<file path="src/rtl/tdc_meter_pkg.sv">
// Shared types and default constants for the TDC interval meter.
package tdc_meter_pkg;

  typedef enum logic [1:0] {
    ST_IDLE  = 2'd0,
    ST_COUNT = 2'd1,
    ST_DONE  = 2'd2
  } meter_state_e;

  localparam int DEF_CNT_W   = 28;
  localparam int DEF_TIMEOUT = 12582912;
  localparam int DEF_TOL     = 2;
  localparam int TALLY_W     = 16;

endpackage

</file>
<file path="src/rtl/tdc_interval_meter_sync_edge.sv">
// Two-flop synchronizer followed by a registered rising-edge detector.
// Pulse appears 3 cycles after the input rises, the same for every instance.
module sync_edge (
  input  logic clk,
  input  logic rst,
  input  logic din,
  output logic rise
);

  logic meta_q;
  logic sync_q;
  logic prev_q;

  // NOTE: sequential state uses non-blocking assignments so every flop samples
  // the pre-edge value of its neighbour; blocking here would collapse the chain.
  // NOTE: the whole chain resets to 1, so a line already high when reset drops
  // looks like "no change" rather than a fresh rising edge.
  always_ff @(posedge clk) begin
    if (rst) begin
      meta_q <= 1'b1;
      sync_q <= 1'b1;
      prev_q <= 1'b1;
      rise   <= 1'b0;
    end else begin
      meta_q <= din;
      sync_q <= meta_q;
      prev_q <= sync_q;
      rise   <= sync_q & ~prev_q;
    end
  end

endmodule

</file>
<file path="src/rtl/tdc_interval_meter.sv">
// Start/stop interval meter: counts clk cycles between synchronized start and
// stop edges, grades the result against expected +/- TOL, keeps pass/fail tallies.
module tdc_interval_meter
  import tdc_meter_pkg::*;
#(
  parameter int CNT_W   = DEF_CNT_W,
  parameter int TIMEOUT = DEF_TIMEOUT,
  parameter int TOL     = DEF_TOL
) (
  input  logic               clk,
  input  logic               rst,
  input  logic               start_in,
  input  logic               stop_in,
  input  logic [CNT_W-1:0]   expected,
  output logic               res_valid,
  input  logic               res_ready,
  output logic [CNT_W-1:0]   res_data,
  output logic               res_timeout,
  output logic               res_pass,
  output logic [TALLY_W-1:0] pass_cnt,
  output logic [TALLY_W-1:0] fail_cnt,
  output logic               busy
);

  meter_state_e state_q, state_d;

  logic             start_rise, stop_rise;
  logic [CNT_W-1:0] cnt_q, cnt_d, cnt_inc;
  logic [CNT_W-1:0] exp_q, exp_d;
  logic [CNT_W-1:0] data_d;
  logic             timeout_d, pass_d, enter_done;
  logic [CNT_W:0]   diff;
  logic [TALLY_W-1:0] pass_q, fail_q;

  sync_edge u_start_edge (
    .clk  (clk),
    .rst  (rst),
    .din  (start_in),
    .rise (start_rise)
  );

  sync_edge u_stop_edge (
    .clk  (clk),
    .rst  (rst),
    .din  (stop_in),
    .rise (stop_rise)
  );

  assign cnt_inc = cnt_q + CNT_W'(1);

  // NOTE: every signal written here gets a default before the case, so no path
  // leaves one unassigned and no latch is inferred.
  always_comb begin
    state_d    = state_q;
    cnt_d      = cnt_q;
    exp_d      = exp_q;
    data_d     = res_data;
    timeout_d  = res_timeout;
    pass_d     = res_pass;
    enter_done = 1'b0;
    diff       = '0;

    case (state_q)
      ST_IDLE: begin
        if (start_rise) begin
          exp_d = expected;
          if (stop_rise) begin
            data_d     = '0;
            timeout_d  = 1'b0;
            state_d    = ST_DONE;
            enter_done = 1'b1;
          end else begin
            cnt_d   = '0;
            state_d = ST_COUNT;
          end
        end
      end
      ST_COUNT: begin
        // Later start edges are ignored: the first start owns the measurement.
        if (stop_rise) begin
          data_d     = cnt_inc;
          timeout_d  = 1'b0;
          state_d    = ST_DONE;
          enter_done = 1'b1;
        end else if (cnt_inc == CNT_W'(TIMEOUT)) begin
          data_d     = CNT_W'(TIMEOUT);
          timeout_d  = 1'b1;
          state_d    = ST_DONE;
          enter_done = 1'b1;
        end else begin
          cnt_d = cnt_inc;
        end
      end
      ST_DONE: begin
        if (res_ready) begin
          state_d   = ST_IDLE;
          timeout_d = 1'b0;
          pass_d    = 1'b0;
        end
      end
      default: state_d = ST_IDLE;
    endcase

    // One extra bit keeps the absolute difference from wrapping.
    if (data_d >= exp_d) diff = {1'b0, data_d} - {1'b0, exp_d};
    else                 diff = {1'b0, exp_d} - {1'b0, data_d};
    if (enter_done) pass_d = !timeout_d && (diff <= (CNT_W+1)'(TOL));
  end

  always_ff @(posedge clk) begin
    if (rst) state_q <= ST_IDLE;
    else     state_q <= state_d;
  end

  always_ff @(posedge clk) begin
    if (rst) begin
      cnt_q       <= '0;
      exp_q       <= '0;
      res_data    <= '0;
      res_timeout <= 1'b0;
      res_pass    <= 1'b0;
    end else begin
      cnt_q       <= cnt_d;
      exp_q       <= exp_d;
      res_data    <= data_d;
      res_timeout <= timeout_d;
      res_pass    <= pass_d;
    end
  end

  always_ff @(posedge clk) begin
    if (rst) begin
      pass_q <= '0;
      fail_q <= '0;
    end else if (enter_done) begin
      if (pass_d) begin
        if (pass_q != '1) pass_q <= pass_q + TALLY_W'(1);
      end else begin
        if (fail_q != '1) fail_q <= fail_q + TALLY_W'(1);
      end
    end
  end

  assign pass_cnt  = pass_q;
  assign fail_cnt  = fail_q;
  assign res_valid = (state_q == ST_DONE);
  assign busy      = (state_q != ST_IDLE);

endmodule

</file>
<file path="config.mk">
export PLATFORM = ihp-sg13g2
export DESIGN_NAME = tdc_interval_meter
export DESIGN_NICKNAME = d
export VERILOG_FILES = /design/src/rtl/tdc_meter_pkg.sv /design/src/rtl/tdc_interval_meter_sync_edge.sv /design/src/rtl/tdc_interval_meter.sv
export SDC_FILE = /design/constraint.sdc
export NUM_CORES = 1
export LEC_CHECK = 0
export ABC_AREA = 1
export BUFFER_PORTS_ARGS = -buffer_cell sg13g2_buf_2
export CAP_MARGIN = 20
export CORE_MARGIN = 24
export CORE_UTILIZATION = 52
export DETAILED_ROUTE_END_ITERATION = 16
export GPL_TIMING_DRIVEN = 0
export PLACE_DENSITY = 0.72
export SYNTH_ARGS = -nofsm -noshare
export SYNTH_HDL_FRONTEND = slang
export SYNTH_SLANG_ARGS = --single-unit
</file>
<file path="constraint.sdc">
create_clock -name clk -period 10 [get_ports clk]
set_input_delay 1 -clock clk [delete_from_list [all_inputs] [get_ports clk]]
set_output_delay 1 -clock clk [all_outputs]
set_load 0.005 [all_outputs]
</file>
=== Word level (Yosys, flattened, before mapping) ===
Cells that the tools add are included.

* $add $sub $neg: 5
* Bitwise gates (word level): 5
* Reduce and logical (&&, ||, !) cells: 9
* Eq/ne operators: 11
* Multiplexer cells: 33
* Order comparisons: 2

{| class="wikitable"
|+ Operators with widths
! operator !! number
|-
| $mux 28 || 10
|-
| $pmux 28 s2 || 2
|-
| $sub 28x28->29 || 2
|-
| $add 16x1->16 const B || 2
|-
| $ne 16x16->1 const B || 2
|-
| $le 29x2->1 const B || 1
|-
| $mux 29 || 1
|-
| $add 28x1->28 const B || 1
|-
| $eq 28x24->1 const B || 1
|-
| $ge 28x28->1 || 1
|-
| $mux 1 || 12
|-
| $mux 2 || 5
|-
| $reduce_and 3->1 || 3
|-
| $ne 2x2->1 const B || 3
|-
| $pmux 2 s3 || 1
|-
| $reduce_and 5->1 || 1
|-
| $ne 2x1->1 const B || 2
|-
| $reduce_bool 2->1 || 2
|-
| $ne 3x2->1 const B || 1
|-
| $not 1->1 || 3
|-
| $pmux 1 s3 || 1
|-
| $and 1x1->1 || 2
|-
| $eq 2x1->1 const B || 1
|-
| $eq 2x2->1 const B || 1
|-
| 4 further kinds || 4
|}

* Register bits: 128

=== Longest topological paths before layout ===
Gate-level depths: netlist of run 1.

* Depth after elaboration: 12
* Depth in mapped cells: 51
* Mapped depth without buffers: 46

=== Modules after synthesis ===
Synthesis of run 1 repeated with hierarchy kept, for this count alone.

* Cells, all modules: 1581
* Area total of the unflattened synthesis: 18523.0 sq um

{| class="wikitable"
|+ By module, submodules not included
! module !! area each (sq um) !! seq. area each (sq um) !! cells each !! times used
|-
| tdc_interval_meter || 17989.6 || 5878.7 || 1559 || 1
|-
| sync_edge || 266.7 || 196.0 || 11 || 2
|}

=== Least setup slack after synthesis of run 1 ===
No wires, ideal clock.

* Path kind: flip-flop to flip-flop
* Start point: reg cnt_q[0]
* End point: reg pass_q[0], in the netlist pass_cnt[0]
* Arrival: 3.678 ns
* Path slack: 6.202 ns
* Path buffers: 6
* Library setup time: 0.119 ns
* Stages on the path, launching flop included: 43
* Path through: dfrbpq_1 > nand2_2 > nor3_2 > nand4_1 > nor3_2 > buf_8 > nand4_1 > xnor2_1 > nor2_2 > nand3_1 > nor2_2 > nand2_2 > nand2_2 > nand2_2 > buf_8 > buf_16 > a22oi_1 > inv_2 > [7 not listed] > nand2_2 > nand2_2 > nand2_2 > nand2_2 > nand2_2 > buf_8 > buf_8 > o21ai_1 > nand2_1 > nand2_2 > nor2b_2 > nand3_1 > nor2_2 > buf_8 > nand3_1 > inv_4 > nor2_2 > nor2_2

* Cells in the longest elaborated chain, start to end: 11
* Elaborated cells on any way between the ends: 20

{| class="wikitable"
|+ Ends and longest elaborated chain
! element !! RTL line !! RTL
|-
| start: declaration || tdc_interval_meter.sv:28 || <nowiki>logic [CNT_W-1:0] cnt_q, cnt_d, cnt_inc;</nowiki>
|-
| start signal: assignment || tdc_interval_meter.sv:123 || <nowiki>cnt_q <= cnt_d;</nowiki>
|-
| $add 28x1->28 * || tdc_interval_meter.sv:49 || <nowiki>assign cnt_inc = cnt_q + CNT_W'(1);</nowiki>
|-
| $eq 28x24->1 || tdc_interval_meter.sv:85 || <nowiki>end else if (cnt_inc == CNT_W'(TIMEOUT)) begin</nowiki>
|-
| $mux 28 || tdc_interval_meter.sv:85 ||
|-
| $mux 28 || tdc_interval_meter.sv:80 || <nowiki>if (stop_rise) begin</nowiki>
|-
| $pmux 28 s2 || tdc_interval_meter.sv:63 || <nowiki>case (state_q)</nowiki>
|-
| $sub 28x28->29, or another cell as far along || tdc_interval_meter.sv:106 || <nowiki>else diff = {1'b0, exp_d} - {1'b0, data_d};</nowiki>
|-
| $mux 29 || tdc_interval_meter.sv:105 || <nowiki>if (data_d >= exp_d) diff = {1'b0, data_d} - {1'b0, exp_d};</nowiki>
|-
| $le 29x2->1 || tdc_interval_meter.sv:107 || <nowiki>if (enter_done) pass_d = !timeout_d && (diff <= (CNT_W+1)'(TOL));</nowiki>
|-
| $logic_and 1x1->1 || tdc_interval_meter.sv:107 ||
|-
| $mux 1 || tdc_interval_meter.sv:107 ||
|-
| $reduce_and 3->1 (no line) * || -- ||
|-
| end signal: assignment || tdc_interval_meter.sv:137 || <nowiki>if (pass_q != '1) pass_q <= pass_q + TALLY_W'(1);</nowiki>
|-
| end: declaration || tdc_interval_meter.sv:33 || <nowiki>logic [TALLY_W-1:0] pass_q, fail_q;</nowiki>
|}

Mark *: on every way between the ends. The rest lies on a longest branch, timed or not.
A chain may end at the register's enable or synchronous reset.

=== Worst setup path after layout of run 1 ===
* Start point: reg cnt_q[0]
* End point: reg pass_q[6], in the netlist pass_cnt[6]

The elaborated chain is that of the path after synthesis.

==> results list, run 1 <==
- The run finished, with violations left.
- The checks that failed: max-fanout violations.
- H-tree depth: 5
- Between clock sinks in the finished design, the worst skew comes to 0.00772 ns.
- Starting utilization of the core area: 0.531
* Final critical delay including setup and external delays: 6.40 ns
- Hold path cells: 1
- The flow inserted 0 tap cells.
* Setup Buffers After CTS: 0
- Of the post-synthesis cell area, the dominant cell type holds 0.338.
- Area taken by multi-input logic gates: 10500 sq um
- Placeable core area: between 30000 and 40000 sq um
- The finished layout holds 1936 standard cells, fillers aside.
- Counting flops and latches in the post-synthesis netlist gives between 100 and 150.
* Maximum clock rate: 0.156 GHz
* Worst R2R End: pass_cnt[6]
- Wire length after detailed routing: between 40 and 50 mm
- Yosys warning total: 1
* Number of cells traversed by the worst register-to-register path: 53
- Counting tap cells, the placed design contains a total of between 1500 and 2000 instances.
- Setup slack on the worst flop-to-flop path: 3.60 ns
- Setup repair after global routing missed its margin: no
- For this run, the register share of the synthesized area comes to 0.338.
- Global routing usage on Metal4: 0.00423
- Min-delay src: u_start_edge.prev_q
- In the final layout, flip-flops and latches occupy around 6300 sq um.
* Max-slew violations: 0
- The average instance in the mapped netlist occupies 11.5 sq um.
* CP dominant cell by count: nand2_2
- For this run, the leading register cell type out of synthesis is dfrbpq_1.
* Top library cells by usage in the layout, fill and taps aside: 362 x nand2_1, 221 x nor2_1, 214 x inv_1
* Library cell contributing the largest single delay on the critical path: nor2_1
* Most frequent standard cell in the layout excluding fill and tap cells: nand2_1
- Leakage: 0.898 uW
- Setup violations remaining at the end of the flow were counted as 0.
* Width of the die: roughly 240 microns
- Relative to the synthesized area, the layout overhead comes to 19.6%.
* TritonCTS clock tree: done
* Largest net degree at the start of global routing: 17
* Area enclosed by the die boundary: 56100 sq um
- At the end of routability-driven placement, the weighted congestion stood at 0.532.
- In the routed layout, each cell is associated on average with a via count of ~5.8.
- Clock transition at the registers of the reported paths: approximately 0.03 ns
- Layout Nets: around 2000
- Maximum VDD drop: 0.00228 V
- Period Utilization, post-route: 0.640
- Post-CTS resize count: 0
- Detailed-routing iteration count for the pre-antenna-repair pass: 5
* Total negative setup slack: 0 ns
- After global routing the overflow that remains totals 0.
* Clock Sink Count: ~130
* Clock buffer depth: 3
* Number of buffer and inverter instances along the worst setup path: 15
- At the worst endpoint, the required time is between 10 and 15 ns.
- The max-fanout violation count is 1.
- Number of rows created at floorplan: 49
* Cell Pwr Density: 76.4 nW/um^2
* Global-route total usage across every layer: 0.116
- Antenna viol nets, final: 0
- Kind of capture point of the worst setup path: register
* Metal3 routing resource usage after global routing: 0.187
- Remaining routing DRC violations: 0
- Count of inserted antenna diode cells: 0
* Routing usage on Metal2: 0.284
* Insertion delay to the later sink of the worst-skew pair: 0.37 ns
- Average detailed-routed wire length per instance: 25.2 microns
* Tightest Hold Check Type: reg2reg
- Headroom to the max-slew limit came out at 0.850.
* Smallest setup slack after layout: 3.60 ns
- Clock Tree Root: buf_8
- Sort of element at the start of the critical path: register
- Inserted Clock Buffers: 49
- In the final layout, the share of cells above drive strength 1 is 0.143.
* Initial antenna violation count: 0
- Critical path fanouts, max: 8
- During I/O placement, the number of pins put on the boundary was 97.
- Slew at the pin closest to its max-slew limit: 0.377 ns
- The layout has around 2000 filler cells.
- The number of different library cells used by synthesis comes to 35.
* Via total after detailed routing: 11300
- Mapped Area: 18500 sq um
* Cell types occupying the most area after synthesis: dfrbpq_1 34%, nand2_1 14%, nor2_1 8.6%
* Hold-fix buffer count after cts: 0
- The largest total area in the synthesized netlist belongs to dfrbpq_1.
- After global routing, the most crowded layer is Metal2.
- Startpoint of the lowest-slack register-to-register path: cnt_q[0]
- Input and output buffers added on the ports amount to 95.
* Vert. Die Dim: 237 microns
- Post-DP HPWL: slightly above 40 mm
- The number of global-route vias before repair came to about 11000.
* End point of the worst hold path: u_start_edge.rise
- Util after Layout: 0.635
- Max-cap violations: 0
- Kind of cell adding the most delay to the critical path: simple AND/OR/NAND/NOR gates
- Post-synthesis instance total: 1616
- OpenSTA, run right after detailed placement, puts the worst setup slack at 3.77 ns.
- Category of the critical setup timing path: reg2reg
* Number of hold-slack violations in the final timing report: 0
- Critical path arrival: roughly 6.7 ns
* Delay of the slowest cell on the worst path: ~0.26 ns
* Global-route wire length before repair: 73.8 mm
- DR iter-0 viols: 881
## where the power goes
group	switching (uW)	total, uW	internal [uW]
sequential	2.60	704	702
clock	199	673	473
combinational	209	318	109
total	411	1700	1280
## stage by stage
stage	power (uW)	instance area (sq um)	hold WS (ns)
floorplan	935	19500	0.222
global placement	1010	20300	0.225
detailed placement	1020	20700	0.233
CTS	1690	22200	0.239
global route	1760	22200	0.248
finish	1700	22200	0.236
## logic make-up (layout without fill, tap and decap cells)
kind of cell	Yosys count	after routing	synth area share
compound gates	263	263	0.134
xor+xnor	22	22	0.0172
buf+inv	274	467	0.0976
flops	128	128	0.338
other cells	1	128	0.000391
simple gates	928	928	0.413
## state kept, by name, indices dropped and copies added (netlist names)
name                 cells
u_start_edge.rise        1
cnt_q                   28
u_start_edge.sync_q      1
state_q                  2
u_stop_edge.prev_q       1
res_pass                 1
res_timeout              1
u_stop_edge.sync_q       1
u_start_edge.prev_q      1
res_data                28
u_stop_edge.meta_q       1
exp_q                   28
u_start_edge.meta_q      1
pass_cnt                16
u_stop_edge.rise         1
fail_cnt                16
## per-layer routing
metal,vias up,wire (microns)
Metal5,-,78
Metal4,10,3040
Metal3,452,22200
Metal2,5104,23500
Metal1,5715,-
## synthesized netlist by cell type, types with 8 or more instances
library cell  number
o21ai_1          113
nand3b_1           8
a21o_1             9
xnor2_1           20
nor2_2            36
buf_8              8
buf_1             38
nor3_1            21
nor2_1           221
and2_1            22
dfrbpq_1         128
a22oi_1           11
nand2_2           64
inv_1            214
nor2b_1           19
a21oi_1          123
nand4_1           21
nand2b_1          57
nand2_1          362
nand3_1           83
## cell type report
type                       instances  area share
multi-input combinational       1213       0.471
sequential                       128       0.283
clock buffer                      49      0.0678
inverter                         221      0.0549
timing repair buffer             144      0.0549
tie                              128      0.0419
buffer                            53      0.0267
## how the worst max path moves through the flow
| stage | start | depth (start not counted) | endpoint |
|---|---|---|---|
| finish | cnt_q[0] | 53 | pass_cnt[6] |
| global route | cnt_q[0] | 53 | pass_cnt[5] |
| CTS | cnt_q[0] | 50 | pass_cnt[5] |
| detailed placement | cnt_q[0] | 50 | pass_cnt[5] |
| global placement | cnt_q[0] | 41 | pass_cnt[8] |
| floorplan | cnt_q[0] | 42 | pass_cnt[0] |
Power figures use the tool's default switching activity.
==> run 2: changes to the inputs <==
- PLACE_DENSITY: 0.72 -> 0.75
- clock period: 10 -> 5.7 ns (I/O delays scaled with it)
==> run 2 against run 1 <==
  * The flow still finishes with violations (max-fanout violations)
  * Via count grew 2.0%
  * Sequential power grew 76%
  * Largest power group unchanged
  * Design area grew 1.5%
  * Critical endpoint is now pass_cnt[5]
  * Combinational power grew 80%
==> results list, run 2 (same netlist as run 1, synthesis figures left out) <==
* Outcome: complete, but fails checks
- The checks that failed: max-fanout violations.
* Start point of the critical path: cnt_q[1]
- The critical path is of the reg2reg type.
- The power density relative to cell area was 133 nW/um^2 (+74%).
- Leaving out fill and tap cells, the most frequent cells in the layout are 359 x nand2_1, 220 x nor2_1, 213 x inv_1.
* Detailed-routing iteration count for the pre-antenna-repair pass: 5 (unchanged)
* Number of placed I/O pins: 97 (unchanged)
- The overall via count from detail_route is 11500 (+2.0%).
- Vert. Die Dim: 237 microns (unchanged)
* Clock transition at the registers of the reported paths: 0.03 ns (about the same)
- The cell area reported after detailed placement is 20700 sq um (unchanged).
* Finish-stage setup viols: 0 (unchanged)
- The period utilization came to 0.943 (+0.303).
* Critical path fanouts, max: 8 (unchanged)
- Number of tap instances: 0 (unchanged)
* Clock Sink Count: 128 (unchanged)
- Clock buffer depth: 3 (unchanged)
- Setup slack on the worst flop-to-flop path: 0.32 ns (-3.27 ns)
- Starting utilization of the core area: 0.531 (unchanged)
- Area enclosed by the die boundary: 56100 sq um (unchanged)
* Global-route wire length before repair: 73.0 mm (-1.1%)
- Largest registers: cnt_q: 28 flops, exp_q: 28 flops, res_data: 28 flops
* Worst R2R End: pass_cnt[5]
* Insertion delay to the later sink of the worst-skew pair: 0.38 ns (about the same)
* Critical path arrival: 5.63 ns (-1.02 ns)
- The root buffer cell chosen for the clock tree is buf_8.
* Number of cells traversed by the worst register-to-register path: 57 (+7.5%)
- Antenna viol nets, final: 0 (unchanged)
- The worst slew slack as a fraction of its limit was 0.855 (+0.00525).
- The sum of routed wire length over all layers came to 49.1 mm (+0.59%).
* Remaining routing DRC violations: 0 (unchanged)
- Library cell contributing the largest single delay on the critical path: dfrbpq_1
- Count of inserted antenna diode cells: 0 (unchanged)
* Final standard cell area without fillers: 22500 sq um (+1.5%)
- The number of pins exceeding their max-slew limit in the final report was 0 (unchanged).
* Post-detailed-route via-to-cell ratio: 5.84 (+0.20%)
- Delay of the slowest cell on the worst path: 0.20 ns (-0.06 ns)
- Number of rows created at floorplan: 49 (unchanged)
- The starting DRC count in detailed routing is 908 (+3.1%).
- The number of antenna violations at the first check in global routing is 0 (unchanged).
- Sum of overflow across all layers after global routing: 0 (unchanged)
- The total clock buffers created by CTS was 49 (unchanged).
- The number of max-cap violations was 0 (unchanged).
* Area Overhead vs Synth: 21.4%
* Final weighted congestion in routability-driven placement: 0.550 (+3.4%)
- Tightest Hold Check Type: reg2reg
- The shortest clock period the worst path allows after layout came to 5.38 ns (-1.03 ns).
* Critical Path RT: 5.96 ns (-4.29 ns)
* H-tree depth: 5 (unchanged)
- Kind of capture point of the worst setup path: register
* IO buf count: 95 (unchanged)
- Leakage: 0.888 uW (-1.1%)
* Post-DP HPWL: 40.2 mm (-1.8%)
- TritonCTS built the clock tree.
- Most frequent standard cell in the layout excluding fill and tap cells: nand2_1
- Global-route total usage across every layer: 0.114 (-0.00159)
* Placeable core area: 34900 sq um (unchanged)
- The transition time at the pin with the least slew margin is 0.364 ns (-0.0132 ns).
- The final-report hold violation count was 0 (unchanged).
- Maximum clock skew at final layout: 0.0181 ns (+0.0103 ns)
- Width of the die: 237 microns (unchanged)
- CP endpoint: pass_cnt[5]
* Sort of element at the start of the critical path: register
- Vias in the first global route: 10800 (+0.23%)
* CP dominant cell by count: nand2_2
- The post-layout instance count excluding filler cells was 1971 (+1.8%).
- Pins over their fanout limit: 1 (unchanged)
* Largest net degree at the start of global routing: 17 (unchanged)
- Maximum clock rate: 0.186 GHz (+19%)
- Average detailed-routed wire length per instance: 24.9 microns (-1.2%)
- The count of placed standard cells including taps is 1887 (unchanged).
- The maximum ir drop on the vdd rail was 0.0156 V (+580%).
- Startpoint of the lowest-slack register-to-register path: cnt_q[1]
- The fraction of layout instances using a drive strength above 1 came to 0.151 (+0.00812).
- The number of nets in the layout was 2006 (+1.8%).
[run 2: cell count changes in the layout (fill, tap and decap cells not counted)]
cell / delta
dfrbpq_1: -1
nor2_1: -1
buf_2: +10
dfrbpq_2: +1
nand2_2: +3
buf_4: +5
buf_1: +20
nand2_1: -3
inv_2: +1
nor2_2: +1
inv_1: -1
[run 2: worst min-delay path by stage]
stage / start / cells past startpoint / slack, ns / to
5_1_grt: u_start_edge.prev_q / 1 / 0.24 / u_start_edge.rise
6_report: u_stop_edge.prev_q / 1 / 0.23 / u_stop_edge.rise
2_1_floorplan: u_start_edge.prev_q / 1 / 0.22 / u_start_edge.rise
3_3_place_gp: u_start_edge.prev_q / 1 / 0.22 / u_start_edge.rise
3_5_place_dp: u_start_edge.prev_q / 1 / 0.23 / u_start_edge.rise
4_1_cts: u_start_edge.prev_q / 1 / 0.23 / u_start_edge.rise
[run 2: routing by layer]
| metal | GRT usage | wire length, microns | vias to the layer above |
|---|---|---|---|
| Metal1 | - | - | 5782 |
| Metal3 | 0.188 | 22200 | 535 |
| Metal4 | 0.00376 | 3460 | 17 |
| Metal5 | 0 | 126 | - |
| Metal2 | 0.276 | 23300 | 5174 |
[run 2: layout make-up]
type | instances | area, sq um
Multi-Input combinational cell | 1213 | 10500
Sequential cell | 128 | 6270
Clock buffer | 49 | 1500
Tie cell | 128 | 929
Timing Repair Buffer | 179 | 1530
Buffer | 53 | 591
Inverter | 221 | 1220
Fill cell | 1963 | 12400
[run 2: worst max-delay path, delay by kind of cell, from the launching register on]
kind | cells | cell delay (ns)
AND/OR/NAND/NOR | 35 | 2.67
buffers and inverters | 19 | 1.99
AO/OA/AOI/OAI | 3 | 0.40
flip-flops | 1 | 0.20
[run 2: per-stage QoR]
stage | TNS, ns | setup slack [ns] | hold slack (ns) | util | total power (uW)
after floorplan | 0 | 1.90 | 0.222 | - | 1640
after global placement | 0 | 0.885 | 0.225 | 0.582 | 1760
after detailed placement | -10.16 | -0.554 | 0.227 | 0.592 | 1790
after CTS | 0 | 0.0136 | 0.235 | 0.637 | 2960
after global routing | -0.282 | -0.0399 | 0.244 | 0.644 | 3100
final | 0 | 0.324 | 0.233 | 0.644 | 2990
[run 2: what timing repair did]
action,in CTS,in global routing
setup buffers,5,30
hold buffers,0,0
pin swaps,4,19
resized for setup,9,14
endpoints found under the setup margin,32,33
[run 2: where the power goes]
group,internal (uW),switching [uW]
Sequential,1230,4.76
Clock,831,349
Combinational,202,371
